The PDK used here is ASAP7 with modified .lib files: the timing, capacitance and power values were changed, while the .lef, .gds and wire RC files are unchanged. All results below are for the modified .lib, and differ from what the original PDK gives.

$ cat config.mk
export PLATFORM = asap7
export DESIGN_NAME = branch_imm_encoder
export DESIGN_NICKNAME = d
export VERILOG_FILES = /design/src/rtl/branch_imm_encoder.sv
export SDC_FILE = /design/constraint.sdc
export NUM_CORES = 1
export LEC_CHECK = 0
export ABC_AREA = 1
export BUFFER_PORTS_ARGS = -buffer_cell BUFx4_ASAP7_75t_R
export CORE_AREA = 1 1 20.4 20.6
export CORNER = WC
export CTS_CLUSTER_SIZE = 30
export DETAILED_ROUTE_END_ITERATION = 6
export DIE_AREA = 0 0 21.4 21.6
export PLACE_DENSITY = 0.73
export SLEW_MARGIN = 15
export SYNTH_ARGS = -nofsm -noshare
export SYNTH_HDL_FRONTEND = slang
export SYNTH_SLANG_ARGS = --single-unit
export TNS_END_PERCENT = 1
export WC_NLDM_LIB_FILES = /design/modified/asap7sc7p5t_AO_RVT_SS_nldm_211120.lib /design/modified/asap7sc7p5t_INVBUF_RVT_SS_nldm_220122.lib /design/modified/asap7sc7p5t_OA_RVT_SS_nldm_211120.lib /design/modified/asap7sc7p5t_SIMPLE_RVT_SS_nldm_211120.lib /design/modified/asap7sc7p5t_SEQ_RVT_SS_nldm_220123.lib
$ cat constraint.sdc
# times in ps, capacitances in fF
create_clock -name clock -period 990 [get_ports clock]
set_input_delay 148.5 -clock clock [delete_from_list [all_inputs] [get_ports clock]]
set_output_delay 148.5 -clock clock [all_outputs]
set_load 2 [all_outputs]
$ cat src/rtl/branch_imm_encoder.sv
// RV32I B-type instruction encoder: branch request in, packed instruction out.
// Three-state compute FSM feeding a small output FIFO with error tagging.
module branch_imm_encoder #(
    parameter logic [6:0] OPCODE    = 7'b1100011,
    parameter int         OUT_DEPTH = 2
) (
    input  logic        clock,
    input  logic        reset,
    input  logic        in_valid,
    output logic        in_ready,
    input  logic [31:0] in_pc,
    input  logic [31:0] in_target,
    input  logic [2:0]  in_funct3,
    input  logic [4:0]  in_rs1,
    input  logic [4:0]  in_rs2,
    output logic        out_valid,
    input  logic        out_ready,
    output logic [31:0] out_instr,
    output logic        out_error,
    output logic [7:0]  err_count
);

    localparam int PW = (OUT_DEPTH > 1) ? $clog2(OUT_DEPTH) : 1;
    localparam int CW = $clog2(OUT_DEPTH + 1);
    localparam logic [31:0] NOP = 32'h00000013;

    typedef enum logic [1:0] {
        IDLE,
        CALC,
        PACK
    } state_t;

    typedef struct packed {
        logic        err;
        logic [31:0] instr;
    } ent_t;

    state_t state;
    state_t state_nx;

    logic [31:0] pc_q;
    logic [31:0] tgt_q;
    logic [31:0] off_q;
    logic [2:0]  f3_q;
    logic [4:0]  rs1_q;
    logic [4:0]  rs2_q;

    ent_t          mem [OUT_DEPTH];
    logic [PW-1:0] rd_ptr;
    logic [PW-1:0] wr_ptr;
    logic [CW-1:0] count;

    logic full;
    logic empty;
    logic push;
    logic pop;
    logic accept;
    logic bad_align;
    logic bad_range;
    logic bad_f3;
    logic bad;
    ent_t pk;

    function automatic logic [PW-1:0] nxt(input logic [PW-1:0] p);
        return (p == PW'(OUT_DEPTH - 1)) ? '0 : p + 1'b1;
    endfunction

    assign empty  = (count == '0);
    assign full   = (count == CW'(OUT_DEPTH));
    assign pop    = !empty && out_ready;
    assign accept = in_valid && in_ready;

    always_comb begin
        state_nx = state;
        in_ready = 1'b0;
        push     = 1'b0;
        unique case (state)
            IDLE: begin
                in_ready = reset;
                if (in_valid && reset) state_nx = CALC;
            end
            CALC: state_nx = PACK;
            PACK: begin
                // A same-cycle pop frees a slot even when the FIFO is full.
                if (!full || pop) begin
                    push     = 1'b1;
                    state_nx = IDLE;
                end
            end
            default: state_nx = IDLE;
        endcase
    end

    assign bad_align = off_q[0];
    assign bad_range = (off_q[31:12] != {20{off_q[12]}});
    assign bad_f3    = (f3_q[2:1] == 2'b01);
    assign bad       = bad_align || bad_range || bad_f3;

    always_comb begin
        pk.err   = bad;
        pk.instr = NOP;
        if (!bad) begin
            pk.instr = {off_q[12], off_q[10:5], rs2_q, rs1_q,
                        f3_q, off_q[4:1], off_q[11], OPCODE};
        end
    end

    always_ff @(posedge clock or negedge reset) begin
        if (!reset) begin
            state <= IDLE;
        end else begin
            state <= state_nx;
        end
    end

    always_ff @(posedge clock or negedge reset) begin
        if (!reset) begin
            pc_q  <= '0;
            tgt_q <= '0;
            off_q <= '0;
            f3_q  <= '0;
            rs1_q <= '0;
            rs2_q <= '0;
        end else begin
            if (accept) begin
                pc_q  <= in_pc;
                tgt_q <= in_target;
                f3_q  <= in_funct3;
                rs1_q <= in_rs1;
                rs2_q <= in_rs2;
            end
            if (state == CALC) off_q <= tgt_q - pc_q;
        end
    end

    always_ff @(posedge clock or negedge reset) begin
        if (!reset) begin
            err_count <= '0;
        end else if (push && bad && (err_count != 8'hFF)) begin
            err_count <= err_count + 8'd1;
        end
    end

    always_ff @(posedge clock or negedge reset) begin
        if (!reset) begin
            rd_ptr <= '0;
            wr_ptr <= '0;
            count  <= '0;
            for (int i = 0; i < OUT_DEPTH; i++) mem[i] <= '0;
        end else begin
            if (push) begin
                mem[wr_ptr] <= pk;
                wr_ptr      <= nxt(wr_ptr);
            end
            if (pop) rd_ptr <= nxt(rd_ptr);
            unique case ({push, pop})
                2'b10:   count <= count + 1'b1;
                2'b01:   count <= count - 1'b1;
                default: count <= count;
            endcase
        end
    end

    assign out_valid = !empty;
    assign out_instr = empty ? '0 : mem[rd_ptr].instr;
    assign out_error = empty ? 1'b0 : mem[rd_ptr].err;

endmodule
$ cat asap7_excerpts/config.mk
# From asap7/config.mk (excerpt)
# A value set with ?= is a default, which the design's own settings replace.
export DONT_USE_CELLS          = *x1p*_ASAP7* *xp*_ASAP7*
export DONT_USE_CELLS          += SDF* ICG*
export IO_PLACER_H             ?= M4
export IO_PLACER_V             ?= M5
export PLACE_DENSITY ?= 0.60
export MIN_ROUTING_LAYER       ?= M2
export MIN_CLK_ROUTING_LAYER   ?= M4
export MAX_ROUTING_LAYER       ?= M7
$ cat asap7_excerpts/tech.lef
# From asap7/lef/asap7_tech_1x_201209.lef (excerpt)
LAYER M2
  TYPE ROUTING ;
  DIRECTION HORIZONTAL ;
  WIDTH 0.018 ;
  PITCH 0.045 0.036 ;
END M2
LAYER M3
  TYPE ROUTING ;
  DIRECTION VERTICAL ;
  PITCH 0.036 ;
  WIDTH 0.018 ;
END M3
LAYER M4
  TYPE ROUTING ;
  DIRECTION HORIZONTAL ;
  PITCH 0.048 ;
  WIDTH 0.024 ;
END M4
LAYER M5
  TYPE ROUTING ;
  DIRECTION VERTICAL ;
  PITCH 0.048 ;
  WIDTH 0.024 ;
END M5
LAYER M6
  TYPE ROUTING ;
  DIRECTION HORIZONTAL ;
  PITCH 0.064 ;
  WIDTH 0.032 ;
END M6
LAYER M7
  TYPE ROUTING ;
  DIRECTION VERTICAL ;
  PITCH 0.064 ;
  WIDTH 0.032 ;
  TYPE ROUTING ;
  DIRECTION VERTICAL ;
END M7
# From asap7/lef/asap7sc7p5t_28_R_1x_220121a.lef (excerpt)
SITE asap7sc7p5t
  CLASS CORE ;
  SIZE 0.054 BY 0.270 ;
END asap7sc7p5t
$ cat asap7_excerpts/setRC.tcl
# From asap7/setRC.tcl (excerpt)
# Resistance in kohm and capacitance in fF, per um of wire. Final timing uses extracted values instead.
set_layer_rc -layer M2 -resistance 4.62311E-02 -capacitance 1.84542E-01
set_layer_rc -layer M3 -resistance 3.63251E-02 -capacitance 1.53955E-01
set_layer_rc -layer M4 -resistance 2.03083E-02 -capacitance 1.89434E-01
set_layer_rc -layer M5 -resistance 1.93005E-02 -capacitance 1.71593E-01
set_layer_rc -layer M6 -resistance 1.18619E-02 -capacitance 1.76146E-01
set_layer_rc -layer M7 -resistance 1.25311E-02 -capacitance 1.47030E-01
set_wire_rc -signal -resistance 3.23151E-02 -capacitance 1.73323E-01
set_wire_rc -clock -resistance 5.13971E-02 -capacitance 1.44549E-01
$ cat asap7_excerpts/modified/cells.lib
/* modified .lib (not the original values) */
/* An excerpt, not the whole library; the values are the modified ones that the flow read. Cells:
   for some kinds of gate, the type with the most total area after synthesis (run 1). Some cells of
   the worst setup path after layout (run 1) are included. Some of that path's arcs have their delay
   table, with only the index points near the path's slews and loads. Of an arc's conditions, only
   those that set its delay on the path are kept. Further tables are examples, with their first few
   index points only. Units and nominal conditions, the same in each file, are given once.
   Everything else is left out. */
/* /design/modified/asap7sc7p5t_AO_RVT_SS_nldm_211120.lib (modified) */
library (asap7sc7p5t_AO_RVT_SS_nldm_211120) {
  delay_model : table_lookup;
  capacitive_load_unit (1,ff);
  leakage_power_unit : "1pW";
  time_unit : "1ps";
  voltage_unit : "1V";
  nom_voltage : 0.63;
  lu_table_template (delay_template_7x7_x1) {
    variable_1 : input_net_transition;
    variable_2 : total_output_net_capacitance;
  }
  power_lut_template (power_template_7x7_x1) {
    variable_1 : input_transition_time;
    variable_2 : total_output_net_capacitance;
  }
  cell (AOI21x1_ASAP7_75t_R) {
    area : 0.11664;
    leakage_power () {
      value : 2116.26;
    }
    pin (Y) {
      direction : output;
      function : "(!A1 * !B) + (!A2 * !B)";
      timing () {
        related_pin : "A1";
        timing_sense : negative_unate;
        timing_type : combinational;
        cell_rise (delay_template_7x7_x1) {
          index_1 ("5, 10, 20");
          index_2 ("0.36, 0.72");
          values ( \
            "9.51516, 11.4571", \
            "10.4544, 12.4105", \
            "12.2319, 14.2835" \
          );
        }
      }
      internal_power () {
        related_pin : "B";
        when : "(!A1 * !A2)";
        rise_power (power_template_7x7_x1) {
          index_1 ("5, 10, 20");
          index_2 ("0.36, 0.72");
          values ( \
            "0.13845, 0.140145", \
            "0.136064, 0.136963", \
            "0.13331, 0.134195" \
          );
        }
      }
    }
    pin (A1) {
      direction : input;
      capacitance : 0.844149;
      rise_capacitance : 0.837064;
      fall_capacitance : 0.844149;
    }
    pin (A2) {
      direction : input;
      capacitance : 0.725989;
      rise_capacitance : 0.725989;
      fall_capacitance : 0.724144;
    }
    pin (B) {
      direction : input;
      capacitance : 0.874407;
      rise_capacitance : 0.874407;
      fall_capacitance : 0.872677;
    }
  }
}
/* /design/modified/asap7sc7p5t_INVBUF_RVT_SS_nldm_220122.lib (modified) */
library (asap7sc7p5t_INVBUF_RVT_SS_nldm_211120) {
  lu_table_template (delay_template_7x7_x1) {
    variable_1 : input_net_transition;
    variable_2 : total_output_net_capacitance;
  }
  cell (BUFx2_ASAP7_75t_R) {
    area : 0.0729;
    leakage_power () {
      value : 2131.07;
    }
    pin (Y) {
      direction : output;
      function : "A";
    }
    pin (A) {
      direction : input;
      capacitance : 0.5065;
      rise_capacitance : 0.5065;
      fall_capacitance : 0.506375;
    }
  }
  cell (BUFx3_ASAP7_75t_R) {
    area : 0.08748;
    pin (Y) {
      direction : output;
      function : "A";
      timing () {
        related_pin : "A";
        timing_sense : positive_unate;
        timing_type : combinational;
        cell_rise (delay_template_7x7_x1) {
          index_1 ("160, 320");
          index_2 ("23.04, 46.08");
          values ( \
            "94.332, 138.059", \
            "111.503, 155.36" \
          );
        }
      }
    }
    pin (A) {
      direction : input;
      capacitance : 0.587707;
      rise_capacitance : 0.587656;
      fall_capacitance : 0.587707;
    }
  }
  cell (BUFx4_ASAP7_75t_R) {
    area : 0.10206;
    pin (Y) {
      direction : output;
      function : "A";
      timing () {
        related_pin : "A";
        timing_sense : positive_unate;
        timing_type : combinational;
        cell_fall (delay_template_7x7_x1) {
          index_1 ("20, 40, 80");
          index_2 ("2.88, 5.76");
          values ( \
            "39.9152, 44.8634", \
            "46.5605, 51.4563", \
            "58.9304, 63.9136" \
          );
        }
      }
    }
    pin (A) {
      direction : input;
      capacitance : 0.511385;
      rise_capacitance : 0.511385;
      fall_capacitance : 0.510635;
    }
  }
  cell (INVx1_ASAP7_75t_R) {
    area : 0.04374;
    leakage_power () {
      value : 615.227;
    }
    pin (Y) {
      direction : output;
      function : "!A";
      timing () {
        related_pin : "A";
        timing_sense : negative_unate;
        timing_type : combinational;
        cell_rise (delay_template_7x7_x1) {
          index_1 ("5, 10, 20");
          index_2 ("0.72, 1.44");
          values ( \
            "7.94882, 11.6986", \
            "9.3644, 13.1401", \
            "12.168, 16.023" \
          );
        }
      }
    }
    pin (A) {
      direction : input;
      capacitance : 0.567191;
      rise_capacitance : 0.567191;
      fall_capacitance : 0.56655;
    }
  }
}
/* /design/modified/asap7sc7p5t_OA_RVT_SS_nldm_211120.lib (modified) */
library (asap7sc7p5t_OA_RVT_SS_nldm_211120) {
  lu_table_template (delay_template_7x7_x1) {
    variable_1 : input_net_transition;
    variable_2 : total_output_net_capacitance;
  }
  cell (OA211x2_ASAP7_75t_R) {
    area : 0.11664;
    leakage_power () {
      value : 2244.72;
    }
    pin (Y) {
      direction : output;
      function : "(A1 * B * C) + (A2 * B * C)";
      timing () {
        related_pin : "C";
        timing_sense : positive_unate;
        timing_type : combinational;
        when : "(A1 * A2 * B)";
        cell_fall (delay_template_7x7_x1) {
          index_1 ("20, 40");
          index_2 ("1.44, 2.88, 5.76");
          values ( \
            "78.3325, 86.5123, 99.2592", \
            "87.9822, 96.116, 108.922" \
          );
        }
      }
    }
    pin (A1) {
      direction : input;
      capacitance : 0.502295;
      rise_capacitance : 0.49956;
      fall_capacitance : 0.502295;
    }
    pin (A2) {
      direction : input;
      capacitance : 0.534357;
      rise_capacitance : 0.534357;
      fall_capacitance : 0.533858;
    }
    pin (B) {
      direction : input;
      capacitance : 0.405086;
      rise_capacitance : 0.405086;
      fall_capacitance : 0.399528;
    }
    pin (C) {
      direction : input;
      capacitance : 0.416423;
      rise_capacitance : 0.416423;
      fall_capacitance : 0.408779;
    }
  }
}
/* /design/modified/asap7sc7p5t_SIMPLE_RVT_SS_nldm_211120.lib (modified) */
library (asap7sc7p5t_SIMPLE_RVT_SS_nldm_211120) {
  lu_table_template (delay_template_7x7_x1) {
    variable_1 : input_net_transition;
    variable_2 : total_output_net_capacitance;
  }
  power_lut_template (power_template_7x7_x1) {
    variable_1 : input_transition_time;
    variable_2 : total_output_net_capacitance;
  }
  cell (AND2x2_ASAP7_75t_R) {
    area : 0.08748;
    leakage_power () {
      value : 2100.37;
    }
    pin (Y) {
      direction : output;
      function : "(A * B)";
      timing () {
        related_pin : "A";
        timing_sense : positive_unate;
        timing_type : combinational;
        cell_rise (delay_template_7x7_x1) {
          index_1 ("5, 10, 20");
          index_2 ("1.44, 2.88, 5.76");
          values ( \
            "33.4313, 40.1346, 51.9412", \
            "35.116, 41.816, 53.6309", \
            "38.2109, 44.89, 56.7012" \
          );
        }
      }
    }
    pin (A) {
      direction : input;
      capacitance : 0.447496;
      rise_capacitance : 0.447496;
      fall_capacitance : 0.437154;
    }
    pin (B) {
      direction : input;
      capacitance : 0.490388;
      rise_capacitance : 0.489888;
      fall_capacitance : 0.490388;
    }
  }
  cell (FAx1_ASAP7_75t_R) {
    area : 0.20412;
    leakage_power () {
      value : 1753.18;
    }
    pin (CON) {
      direction : output;
      function : "(!A * !B) + (!A * !CI) + (!B * !CI)";
      timing () {
        related_pin : "A";
        timing_sense : negative_unate;
        timing_type : combinational;
        cell_rise (delay_template_7x7_x1) {
          index_1 ("5, 10, 20");
          index_2 ("0.72, 1.44");
          values ( \
            "29.8948, 39.4585", \
            "31.6411, 41.234", \
            "34.7256, 44.3526" \
          );
        }
      }
    }
    pin (SN) {
      direction : output;
      function : "(A * B * !CI) + (A * !B * CI) + (!A * B * CI) + (!A * !B * !CI)";
    }
    pin (A) {
      direction : input;
      capacitance : 1.54691;
      rise_capacitance : 1.54691;
      fall_capacitance : 1.54387;
    }
    pin (B) {
      direction : input;
      capacitance : 1.69259;
      rise_capacitance : 1.69165;
      fall_capacitance : 1.69259;
    }
    pin (CI) {
      direction : input;
      capacitance : 1.28441;
      rise_capacitance : 1.28018;
      fall_capacitance : 1.28441;
    }
  }
  cell (NAND2x1_ASAP7_75t_R) {
    area : 0.08748;
    leakage_power () {
      value : 642.537;
    }
    pin (Y) {
      direction : output;
      function : "(!A) + (!B)";
      timing () {
        related_pin : "A";
        timing_sense : negative_unate;
        timing_type : combinational;
        cell_fall (delay_template_7x7_x1) {
          index_1 ("40, 80, 160, 320");
          index_2 ("0.72, 1.44, 2.88");
          values ( \
            "14.661, 17.9436, 23.7674", \
            "18.6606, 22.9967, 30.1449", \
            "23.0956, 29.31, 38.9722", \
            "26.943, 36.0011, 49.8692" \
          );
        }
      }
      internal_power () {
        related_pin : "B";
        rise_power (power_template_7x7_x1) {
          index_1 ("5, 10, 20");
          index_2 ("0.72, 1.44");
          values ( \
            "0.0929004, 0.0958062", \
            "0.089085, 0.0927234", \
            "0.0861222, 0.0880848" \
          );
        }
      }
    }
    pin (A) {
      direction : input;
      capacitance : 0.860156;
      rise_capacitance : 0.860156;
      fall_capacitance : 0.829951;
    }
    pin (B) {
      direction : input;
      capacitance : 0.859733;
      rise_capacitance : 0.859647;
      fall_capacitance : 0.859733;
    }
  }
  cell (NOR2x1_ASAP7_75t_R) {
    area : 0.08748;
    leakage_power () {
      value : 1109.07;
    }
    pin (Y) {
      direction : output;
      function : "(!A * !B)";
      timing () {
        related_pin : "A";
        timing_sense : negative_unate;
        timing_type : combinational;
        cell_rise (delay_template_7x7_x1) {
          index_1 ("5, 10, 20");
          index_2 ("0.72, 1.44, 2.88");
          values ( \
            "17.5703, 23.4294, 35.0198", \
            "19.6268, 25.5294, 37.1674", \
            "23.1868, 29.1335, 40.8423" \
          );
        }
      }
    }
    pin (A) {
      direction : input;
      capacitance : 0.770968;
      rise_capacitance : 0.748735;
      fall_capacitance : 0.770968;
    }
    pin (B) {
      direction : input;
      capacitance : 0.783636;
      rise_capacitance : 0.783636;
      fall_capacitance : 0.782223;
    }
  }
  cell (OR2x2_ASAP7_75t_R) {
    area : 0.08748;
    leakage_power () {
      value : 1331.15;
    }
    pin (Y) {
      direction : output;
      function : "(A) + (B)";
      timing () {
        related_pin : "A";
        timing_sense : positive_unate;
        timing_type : combinational;
        cell_rise (delay_template_7x7_x1) {
          index_1 ("5, 10, 20");
          index_2 ("1.44, 2.88");
          values ( \
            "28.8901, 34.7666", \
            "30.9756, 36.8466", \
            "34.9272, 40.783" \
          );
        }
      }
    }
    pin (A) {
      direction : input;
      capacitance : 0.543989;
      rise_capacitance : 0.534339;
      fall_capacitance : 0.543989;
    }
    pin (B) {
      direction : input;
      capacitance : 0.559844;
      rise_capacitance : 0.559844;
      fall_capacitance : 0.558687;
    }
  }
  cell (TIEHIx1_ASAP7_75t_R) {
    area : 0.04374;
    leakage_power () {
      value : 0.891531;
    }
    pin (H) {
      direction : output;
      function : "1";
    }
  }
  cell (XOR2x2_ASAP7_75t_R) {
    area : 0.16038;
    leakage_power () {
      value : 1876.17;
    }
    pin (Y) {
      direction : output;
      function : "(A * !B) + (!A * B)";
      timing () {
        related_pin : "A";
        timing_sense : positive_unate;
        timing_type : combinational;
        when : "!B";
        cell_rise (delay_template_7x7_x1) {
          index_1 ("5, 10, 20");
          index_2 ("1.44, 2.88, 5.76");
          values ( \
            "34.3404, 40.6877, 51.624", \
            "35.8546, 42.1883, 53.1169", \
            "38.4631, 44.7966, 55.7076" \
          );
        }
      }
    }
    pin (A) {
      direction : input;
      capacitance : 0.79642;
      rise_capacitance : 0.736497;
      fall_capacitance : 0.79642;
    }
    pin (B) {
      direction : input;
      capacitance : 0.847087;
      rise_capacitance : 0.847087;
      fall_capacitance : 0.839563;
    }
  }
}
/* /design/modified/asap7sc7p5t_SEQ_RVT_SS_nldm_220123.lib (modified) */
library (asap7sc7p5t_SEQ_RVT_SS_nldm_220123) {
  lu_table_template (delay_template_7x7) {
    variable_1 : input_net_transition;
    variable_2 : total_output_net_capacitance;
  }
  power_lut_template (passive_power_template_7x1) {
    variable_1 : input_transition_time;
  }
  cell (DFFASRHQNx1_ASAP7_75t_R) {
    area : 0.37908;
    leakage_power () {
      value : 3243.56;
    }
    pin (QN) {
      direction : output;
      function : "IQN";
      timing () {
        related_pin : "CLK";
        timing_sense : non_unate;
        timing_type : rising_edge;
        cell_rise (delay_template_7x7) {
          index_1 ("20, 40");
          index_2 ("5.76, 11.52, 23.04, 46.08");
          values ( \
            "107.43, 140.791, 204.646, 331.8", \
            "113.388, 146.802, 210.731, 337.504" \
          );
        }
      }
    }
    pin (CLK) {
      direction : input;
      capacitance : 0.390584;
      rise_capacitance : 0.390584;
      fall_capacitance : 0.390056;
      internal_power () {
        when : "(!D * !RESETN * !SETN * !QN)";
        rise_power (passive_power_template_7x1) {
          index_1 ("5, 10");
          values ( \
            "0.225004, 0.223338" \
          );
        }
      }
    }
    pin (D) {
      direction : input;
      capacitance : 0.47503;
      rise_capacitance : 0.47503;
      fall_capacitance : 0.469524;
    }
    pin (RESETN) {
      direction : input;
      capacitance : 0.633622;
      rise_capacitance : 0.633622;
      fall_capacitance : 0.630959;
    }
    pin (SETN) {
      direction : input;
      capacitance : 0.923769;
      rise_capacitance : 0.923769;
      fall_capacitance : 0.92331;
    }
    ff (IQN,IQNN) {
      clear : "!SETN";
      clocked_on : "CLK";
      next_state : "!D";
      preset : "!RESETN";
    }
  }
}
(results with the modified .lib)
The excerpt's cells in the synthesized netlist (run 1)
Cells by type: DFFASRHQNx1 (count 179, area 67.855 um^2); AOI21x1 (count 199, area 23.211 um^2); NAND2x1 (count 213, area 18.633 um^2); NOR2x1 (count 147, area 12.860 um^2); INVx1 (count 239, area 10.454 um^2); BUFx2 (count 125, area 9.112 um^2); OA211x2 (count 28, area 3.266 um^2); XOR2x2 (count 16, area 2.566 um^2); AND2x2 (count 25, area 2.187 um^2); OR2x2 (count 25, area 2.187 um^2); BUFx3 (count 10, area 0.875 um^2); FAx1 (count 1, area 0.204 um^2); TIEHIx1 (count 1, area 0.044 um^2); types not in the excerpt (28) (count 281, area 31.230 um^2); total (count 1489, area 184.685 um^2).

Slew, load and delay along the final worst setup path (run 1)
Extracted parasitics: loads include the wires, and delays are computed at the effective capacitance, not at the whole load.

Path type: reg-to-output. Launch clock arrival: 113.6 ps.

Arc by arc: DFFASRHQNx1 (pins CLK->QN, edges rise->rise, input wire delay 0.0 ps, slew at the input 23.8 ps, fanout 22, output load 17.86 fF, arc delay 175.3 ps, output arrival 288.9 ps); BUFx3 (pins A->Y, edges rise->rise, input wire delay 3.1 ps, slew at the input 240.9 ps, fanout 36, output load 28.35 fF, arc delay 109.1 ps, output arrival 401.1 ps); NAND2x1 (pins A->Y, edges rise->fall, input wire delay 8.1 ps, slew at the input 137.8 ps, fanout 1, output load 0.57 fF, arc delay 20.7 ps, output arrival 429.8 ps); OA211x2 (pins C->Y, edges fall->fall, input wire delay 0.1 ps, slew at the input 20.7 ps, fanout 2, output load 1.12 fF, arc delay 76.8 ps, output arrival 506.7 ps); BUFx4 (pins A->Y, edges fall->fall, input wire delay 0.0 ps, slew at the input 34.0 ps, fanout 1, output load 2.19 fF, arc delay 43.4 ps, output arrival 550.2 ps).

Arrival time: 550.3 ps. Data required time: 841.5 ps. Path slack: 291.2 ps.

(results with the modified .lib)
==> flow_summary.json, run 1 <==
{
  "status": "finished, final reports clean",
  "worst-endpoint-required_ps": 842,
  "grt_use_m2_pct": 19.07,
  "hp-class": "input pin to async pin",
  "critPathMaxFanout": 36,
  "place_congestion": 0.5529,
  "grt_use_total_pct": 8.318,
  "cts_setup_buffers": 0,
  "busiest_layer": "M2",
  "clk_latency_ps": 113,
  "synth_cell_types": 41,
  "fmaxAchievable_mhz": 1431,
  "via_count": 11220,
  "async_flop_share_pct": 100.0,
  "regToRegStartpoint": "count[0]",
  "die_area_um2": 462.2,
  "cts_tree": "built",
  "core-area_um2": 375.8,
  "fp.dieH_um": 21.60,
  "relSlewSlack_pct": 20.22,
  "port_buffers": 121,
  "synth_ff_type": "DFFASRHQNx1",
  "synth.cell_area_um2": 184.7,
  "wl_per_cell_um": 1.641,
  "worstMarginPinSlew_ps": 255.3,
  "rsz0062_at_grt": "false",
  "path_clk_slew_ps": 24,
  "worstPathArrival_ps": 550,
  "cp_cell_sequence": "BUFx3 > NAND2x1 > OA211x2 > BUFx4",
  "fin_util_pct": 54.41,
  "yosys.area.top_type_share_pct": 36.74,
  "critPathKind": "flip-flop to primary output",
  "finalPower_mw": 0.8783,
  "drc": 0,
  "area_growth_pct": 10.72,
  "grt.m3_usage_pct": 17.27,
  "synth.most_common_cell": "INVx1",
  "nNetsFinal": 1756,
  "grt_start_max_net_pins": 80,
  "report.final.slew_viol_count": 0,
  "startpoint": "rd_ptr",
  "synth_top_area_cell": "DFFASRHQNx1",
  "fin_crit_ps": 698.8,
  "synthCells": 1489,
  "r2r_slack_ps": 448,
  "dpl.cell_count": 1799,
  "antennaDiodeCount": 0,
  "reg2reg_to": "mem[41]",
  "grtUsagem4_pct": 2.099,
  "grt_pass1_vias": 10970,
  "nFillCells": 1995,
  "cp-start-kind": "flip-flop",
  "cts_buffer_depth": 2,
  "start_util_pct": 49.14,
  "chipWidth_um": 21.40,
  "crit_path_max_incr_delay_ps": 175,
  "yosysWarnings": 1,
  "setup_violations": 0,
  "multi_input_area_um2": 91.47,
  "cts-root-buf": "BUFx4",
  "std_cell_rows": 72,
  "ant_nets": 0,
  "drt_iter0_drc": 187,
  "worst_r2r_path_depth": 7,
  "cap_viol_max_count": 0,
  "timing.critical_path.to": "out_instr[6]",
  "synthTopCellsByArea": "DFFASRHQNx1 (37%), AOI21x1 (13%), NAND2x1 (10%)",
  "ioPinCount": 124,
  "final.setup.tns_ps": 0,
  "viasPerCell": 6.130,
  "yosysSeqAreaShare_pct": 36.74,
  "synth.avg_cell_area_um2": 0.1240,
  "synth_commonest_cells": "INVx1 (239), NAND2x1 (213), AOI21x1 (199)",
  "whs_ps": 39.51,
  "ir_drop_uv": 1344,
  "drtPass1Iterations": 4,
  "end_kind": "primary output",
  "seq_area_um2": 67.86,
  "cts_sinks": 179,
  "numCtsBuffers": 17,
  "drive_gt1_share_pct": 22.82,
  "layout.cells.non_filler": 1831,
  "h-tree-depth": 4,
  "fin_skew_ps": 9.172,
  "cts.repair.resized": 0,
  "leakagePower_nw": 1650,
  "crit_slowest_cell": "DFFASRHQNx1",
  "fin_crit_sh_pct": 70.59,
  "power_density_nw_per_um2": 4295,
  "ys_ff_latch": 179,
  "place_hpwl_um": 2402,
  "grt_pass1_wl_um": 5094,
  "hold_violations": 0,
  "routed_wl_um": 3005,
  "cts-hold-fix-buffers": 0,
  "gr-total-overflow": 0
}
## layout by cell type (no fill, tap or decap), drive strengths merged, types with 21 or more instances in the layout
cell type  synthesis  routed
NAND2            254     254
OR2               25      25
TIEHI              1     179
BUF              145     155
AO21              94      94
INV              293     302
NAND3             21      21
AND2              26      26
AOI21            199     199
DFFASRHQN        179     179
OA211             28      28
NOR2             163     163
## report_power, final
| part | internal (mW) | switching (mW) |
|---|---|---|
| logic | 0.176 | 0.253 |
| clock network | 0.0661 | 0.0615 |
| registers | 0.264 | 0.0569 |
| total | 0.506 | 0.371 |
## final cells by class
type,instances,area share (%)
timing repair buffer,132,6.517
sequential,179,33.18
tie,181,3.872
inverter,293,6.681
clock buffer,23,2.545
tap,144,2.053
multi-input combinational,870,44.73
clock inverter,9,0.4135
## stage by stage
stage                     setup WS (ps)  area (um^2)
after global placement            391.0        198.4
after global routing              267.8        204.5
after floorplan                   569.0        192.5
final                             291.2        204.5
after detailed placement          376.9        198.4
after CTS                         289.9        204.5
## logic make-up after synthesis
logic type | after synthesis | share of synthesized area, %
compound gates | 339 | 20.15
xor+xnor | 29 | 2.574
fa+ha+maj | 2 | 0.1816
buf+inv | 438 | 13.68
flops | 179 | 36.74
other cells | 2 | 0.04737
simple gates | 500 | 26.62
## critical path, delay by kind of cell (launching register included)
family	cells	cell delay, ps
AOI/OAI and AO/OA	1	77
buffers and inverters	2	152
and+or+nand+nor	1	21
DFF	1	175
## per-layer routing
layer / part of all wire, % / vias to the layer above / routed length (um)
M2: 40 / 6120 / 1200
M4: 6.2 / 89 / 187
M3: 51 / 381 / 1532
M5: 2.8 / 0 / 85
M1: - / 4634 / -
M6: 0 / 0 / 0
M7: 0 / - / 0
## registers in the layout, summed over array words and instances (netlist names), 3 cells and up
signal     count
err_count      8
off_q         32
mem           56
pc_q          32
rs2_q          5
f3_q           3
rs1_q          5
tgt_q         32
## how the worst min path moves through the flow
| stage | startpoint | end | slack [ps] | cells after the start |
|---|---|---|---|---|
| after floorplan | mem[34] | mem[34] | 64 | 1 |
| after global placement | mem[34] | mem[34] | 69 | 1 |
| after detailed placement | mem[34] | mem[34] | 69 | 1 |
| after CTS | reset | err_count[2] | 46 | 1 |
| after global routing | reset | err_count[2] | 37 | 1 |
| final | reset | err_count[2] | 40 | 1 |
Note: power is estimated with default switching activity, not from simulation.
==> run 2: changes to the inputs <==
==> constraint.sdc (replaced) <==
# times in ps, capacitances in fF
create_clock -name clock -period 660 [get_ports clock]
set_input_delay 99 -clock clock [delete_from_list [all_inputs] [get_ports clock]]
set_output_delay 99 -clock clock [all_outputs]
set_load 2 [all_outputs]
(results with the modified .lib)
==> run 2 against run 1 <==
Sequential cell count unchanged. First-iteration DRC count decreased by 16%. Critical path depth decreased by 1. Wire length increased by 1.4%. Sequential share of layout area decreased by 0.073 points. Die area unchanged. Highest routed layer unchanged.
==> flow_summary.json, run 2 (synthesis gave the netlist of run 1 again) <==
{
  "gr-total-overflow": 0,
  "worst_r2r_path_depth": 6,
  "ir_drop_uv": 2689,
  "worst-endpoint-required_ps": 561,
  "fin_skew_ps": 8.592,
  "grt_pass1_vias": 10870,
  "grt_use_m2_pct": 19.49,
  "cp_top_family": "simple AND/OR/NAND/NOR gates",
  "numCtsBuffers": 17,
  "std_cell_rows": 72,
  "area_growth_pct": 10.97,
  "whs_ps": 10.28,
  "report.final.slew_viol_count": 0,
  "fin_crit_sh_pct": 86.94,
  "drt_iter0_drc": 157,
  "ant_nets": 0,
  "largest_reg_flops": 56,
  "mostFrequentLayoutCells": "INVx1 (238), NAND2x1 (213), AOI21x1 (199), DFFASRHQNx1 (179), TIEHIx1 (179)",
  "port_buffers": 121,
  "final_cell_area_um2": 204.9,
  "die_area_um2": 462.2,
  "cp-start-kind": "flip-flop",
  "via_count": 11320,
  "place_congestion": 0.5683,
  "worstPathArrival_ps": 475,
  "grtUsagem4_pct": 1.998,
  "core-area_um2": 375.8,
  "ioPinCount": 124,
  "fin_crit_ps": 573.8,
  "grt_pass1_wl_um": 5114,
  "r2r_slack_ps": 171,
  "grt.m3_usage_pct": 17.43,
  "end_kind": "primary output",
  "seq_area_um2": 67.86,
  "rsz0062_at_grt": "false",
  "reg2reg_to": "mem[41]",
  "worst-path-buf-inv": 1,
  "cts_tree": "built",
  "viasPerCell": 6.171,
  "finalPower_mw": 1.316,
  "path_clk_slew_ps": 22,
  "final_common_cell": "INVx1",
  "cap_viol_max_count": 0,
  "h-tree-depth": 4,
  "start_util_pct": 49.14,
  "critPathKind": "flip-flop to primary output",
  "leakagePower_nw": 1669,
  "nFillCells": 2013,
  "critPathMaxFanout": 30,
  "hp-class": "input pin to async pin",
  "drtPass1Iterations": 4,
  "antennaDiodeCount": 0,
  "clk_latency_ps": 114,
  "cts-root-buf": "BUFx4",
  "hold_violations": 0,
  "routed_wl_um": 3046,
  "fmaxAchievable_mhz": 1743,
  "wl_per_cell_um": 1.660,
  "power_density_nw_per_um2": 6424,
  "multi_input_area_um2": 91.47,
  "cp.depth": 3,
  "regToRegStartpoint": "count[0]",
  "cts_sinks": 179,
  "crit_slowest_cell": "NAND2x1",
  "chipWidth_um": 21.40,
  "drc": 0,
  "cts_buffer_depth": 2,
  "place_hpwl_um": 2406,
  "dpl_cell_area_um2": 199.0,
  "crit_path_max_incr_delay_ps": 120,
  "busiest_layer": "M2",
  "cp_cell_sequence": "NAND2x1 > OA211x2 > BUFx4",
  "drive_gt1_share_pct": 23.00,
  "grt_use_total_pct": 8.418,
  "setup_violations": 0,
  "grt_start_max_net_pins": 86,
  "cts_setup_buffers": 0,
  "worstMarginPinSlew_ps": 264.7,
  "final.setup.tns_ps": 0,
  "nNetsFinal": 1761,
  "regMostFlops": "mem",
  "relSlewSlack_pct": 17.29,
  "fp.dieH_um": 21.60,
  "status": "finished, final reports clean"
}
[run 2: changes by cell type in the layout (fill, tap and decap cells not counted), sizes merged]
| cell | before | now |
|---|---|---|
| BUF | 155 | 159 |
[run 2: area by class of cell]
| type | count | area share (%) |
|---|---|---|
| clock buffers | 22 | 2.419 |
| clock inverters | 9 | 0.4269 |
| inverters | 293 | 6.666 |
| multi-input cells | 870 | 44.64 |
| flip-flops and latches | 179 | 33.11 |
| well taps | 144 | 2.049 |
| tie cells | 181 | 3.863 |
| repair buffers | 137 | 6.830 |
[run 2: what timing repair did]
action	in CTS	in global routing
hold buffers	1	0
resized for setup	0	0
endpoints found under the hold margin	48	0
[run 2: report_power, final]
group          internal [mW]  leakage, nW  switching, mW
clock                 0.0954          131         0.0932
combinational          0.264         1200          0.386
sequential             0.396          343         0.0799
total                  0.755         1670          0.559
[run 2: through the flow]
step,utilization [%],worst slack (ps),instances
6_report,54.53,86.20,1835
5_1_grt,54.53,59.10,1835
3_5_place_dp,52.96,171.3,1803
2_1_floorplan,-,271.3,1668
4_1_cts,54.53,78.58,1835
3_3_place_gp,52.96,176.8,1803
[run 2: worst max path at each step]
stage / start / to / slack (ps)
2_1_floorplan: tgt_q[0] / off_q[20] / 271
3_3_place_gp: out_ready / mem[54] / 177
3_5_place_dp: out_ready / mem[41] / 171
6_report: count[1] / out_instr[13] / 86
4_1_cts: count[1] / out_instr[13] / 79
5_1_grt: count[1] / out_instr[13] / 59
[run 2: layer usage]
layer,routed length [um],up-vias,share of wire [%]
M5,83,0,2.7
M4,225,84,7.4
M2,1177,6144,39
M3,1559,448,51
M1,-,4647,-
M6,0,0,0
M7,0,-,0
==> run 3: changes to the inputs <==
--- a/config.mk
+++ b/config.mk
@@ -13,6 +13,7 @@
 export DETAILED_ROUTE_END_ITERATION = 6
 export DIE_AREA = 0 0 21.4 21.6
 export PLACE_DENSITY = 0.73
+export REMOVE_ABC_BUFFERS = 1
 export SLEW_MARGIN = 15
 export SYNTH_ARGS = -nofsm -noshare
 export SYNTH_HDL_FRONTEND = slang
(results with the modified .lib)
==> run 3 against run 2 <==
Sequential share of layout area down 0.24 points. Clock skew up 0.22 ps. Largest cell class unchanged. Maximum frequency down 1.1%. Via count about the same. Register-to-register slack better by 22 ps. Core utilization up 0.40 points. Setup slack worse by 6.3 ps. Sequential cell count unchanged. First-iteration DRC count up 25%. Power up 0.54%. Clock power up 4%.
==> flow_summary.json, run 3 (synthesis gave the netlist of run 1 again) <==
{
  "nFillCells": 2032,
  "relSlewSlack_pct": 20.93,
  "power_density_nw_per_um2": 6412,
  "hold_violations": 0,
  "largest_reg_flops": 56,
  "start_util_pct": 49.14,
  "cts_sinks": 179,
  "end_kind": "primary output",
  "wl_per_cell_um": 1.671,
  "place_hpwl_um": 2343,
  "wl_m4_um": 232,
  "cts.repair.resized": 0,
  "cp-start-kind": "flip-flop",
  "std_cell_rows": 72,
  "cts-root-buf": "BUFx4",
  "leakagePower_nw": 1651,
  "report.final.slew_viol_count": 0,
  "cap_viol_max_count": 0,
  "dpl_cell_area_um2": 198.6,
  "worstMarginPinSlew_ps": 253.0,
  "gr-total-overflow": 0,
  "fin_skew_ps": 8.817,
  "place_congestion": 0.5734,
  "whs_ps": 7.923,
  "routed_wl_um": 3063,
  "worst-endpoint-required_ps": 561,
  "final_common_cell": "INVx1",
  "wl_m2_um": 1261,
  "fp.dieH_um": 21.60,
  "die_area_um2": 462.2,
  "numCtsBuffers": 17,
  "setup_violations": 0,
  "antennaDiodeCount": 0,
  "hp-class": "input pin to async pin",
  "setup_slack_ps": 79.89,
  "dp_worst_setup_slack_ps": 194.3,
  "critPathKind": "flip-flop to primary output",
  "m3_length_um": 1488,
  "fin_crit_sh_pct": 87.89,
  "fin_crit_ps": 580.1,
  "drc": 0,
  "ant_nets": 0,
  "rsz0062_at_grt": "false",
  "critPathMaxFanout": 30,
  "ioPinCount": 124,
  "h-tree-depth": 4,
  "cts_setup_buffers": 0,
  "grt_start_max_net_pins": 104,
  "nNetsFinal": 1758,
  "clk_latency_ps": 115,
  "mostFrequentLayoutCells": "INVx1 (238), NAND2x1 (213), AOI21x1 (199), DFFASRHQNx1 (179), TIEHIx1 (179)",
  "area_growth_pct": 11.78,
  "drtPass1Iterations": 4,
  "via_count": 11330,
  "worstPathArrival_ps": 481,
  "status": "finished, final reports clean",
  "cts_tree": "built",
  "fin_util_pct": 54.93,
  "ir_drop_uv": 2381,
  "grt_pass1_vias": 10830,
  "fmaxAchievable_mhz": 1724,
  "drt_iter0_drc": 196,
  "grt_use_total_pct": 8.484,
  "cts_buffer_depth": 2,
  "viasPerCell": 6.182,
  "drive_gt1_share_pct": 22.91,
  "grt_pass1_wl_um": 5176,
  "port_buffers": 121,
  "regMostFlops": "mem",
  "chipWidth_um": 21.40,
  "final_cell_area_um2": 206.4,
  "core-area_um2": 375.8,
  "path_clk_slew_ps": 26
}
==> run 3: changes by cell type in the layout (fill, tap and decap cells not counted) <==
cell          before  now
CKINVDCx6p67       0    4
INVx6              4    1
BUFx3              5    4
CKINVDCx5p33       0    3
CKINVDCx8          0    2
INVx3              3    2
BUFx2              5    6
BUFx24             3    2
BUFx5              5    1
INVx4              4    1
INVx5              0    1
==> run 3: report_power, final <==
part / switching, mW / total [mW] / internal, mW
sequential: 0.0798 / 0.476 / 0.395
clock: 0.105 / 0.197 / 0.0921
combinational: 0.386 / 0.651 / 0.264
==> run 3: final timing paths <==
kind	endpoint	slack, ps	from	cells past startpoint
worst max-delay path	out_instr[30]	80	count[1]	3
worst min-delay path	mem[23]	8	reset	2
worst max register to register	err_count[0]	194	off_q[12]	8
worst min register to register	mem[34]	68	mem[34]	1
max in group asynchronous	pc_q[23]	468	reset	3
min in group clock	rs1_q[1]	17	in_rs1[1]	2
==> run 3: through the flow <==
| step | std cells | power [mW] | setup TNS, ps |
|---|---|---|---|
| floorplan | 1523 | 1.009 | -36317 |
| global placement | 1800 | 1.128 | 0 |
| detailed placement | 1800 | 1.136 | 0 |
| CTS | 1833 | 1.335 | 0 |
| global route | 1833 | 1.389 | 0 |
| finish | 1833 | 1.324 | 0 |
==> run 3: repair_timing <==
item	CTS	global route
hold endpoints to repair	41	0
endpoints found under the setup margin	0	0
hold buffers	1	0
==> run 3: worst max-delay path, cell delays in order (launching register included) <==
cell	delay, ps
DFFASRHQNx1	101
NAND2x1	120
OA211x2	100
BUFx4	39
==> run 3: layout make-up <==
type / count / area, um^2 / area share, %
Sequential cell: 179 / 67.86 / 32.87
Inverter: 293 / 13.66 / 6.618
Tap cell: 144 / 4.199 / 2.034
Timing Repair Buffer: 134 / 13.59 / 6.582
Tie cell: 181 / 7.917 / 3.835
Clock buffer: 20 / 4.447 / 2.154
Multi-Input combinational cell: 870 / 91.47 / 44.31
Clock inverter: 12 / 3.295 / 1.596
==> run 3: metal layers <==
layer	up-vias	global-route usage [%]
M4	71	2.512
M1	4638	-
M7	-	0
M3	463	16.89
M2	6158	20.23
M5	2	1.885
M6	0	0
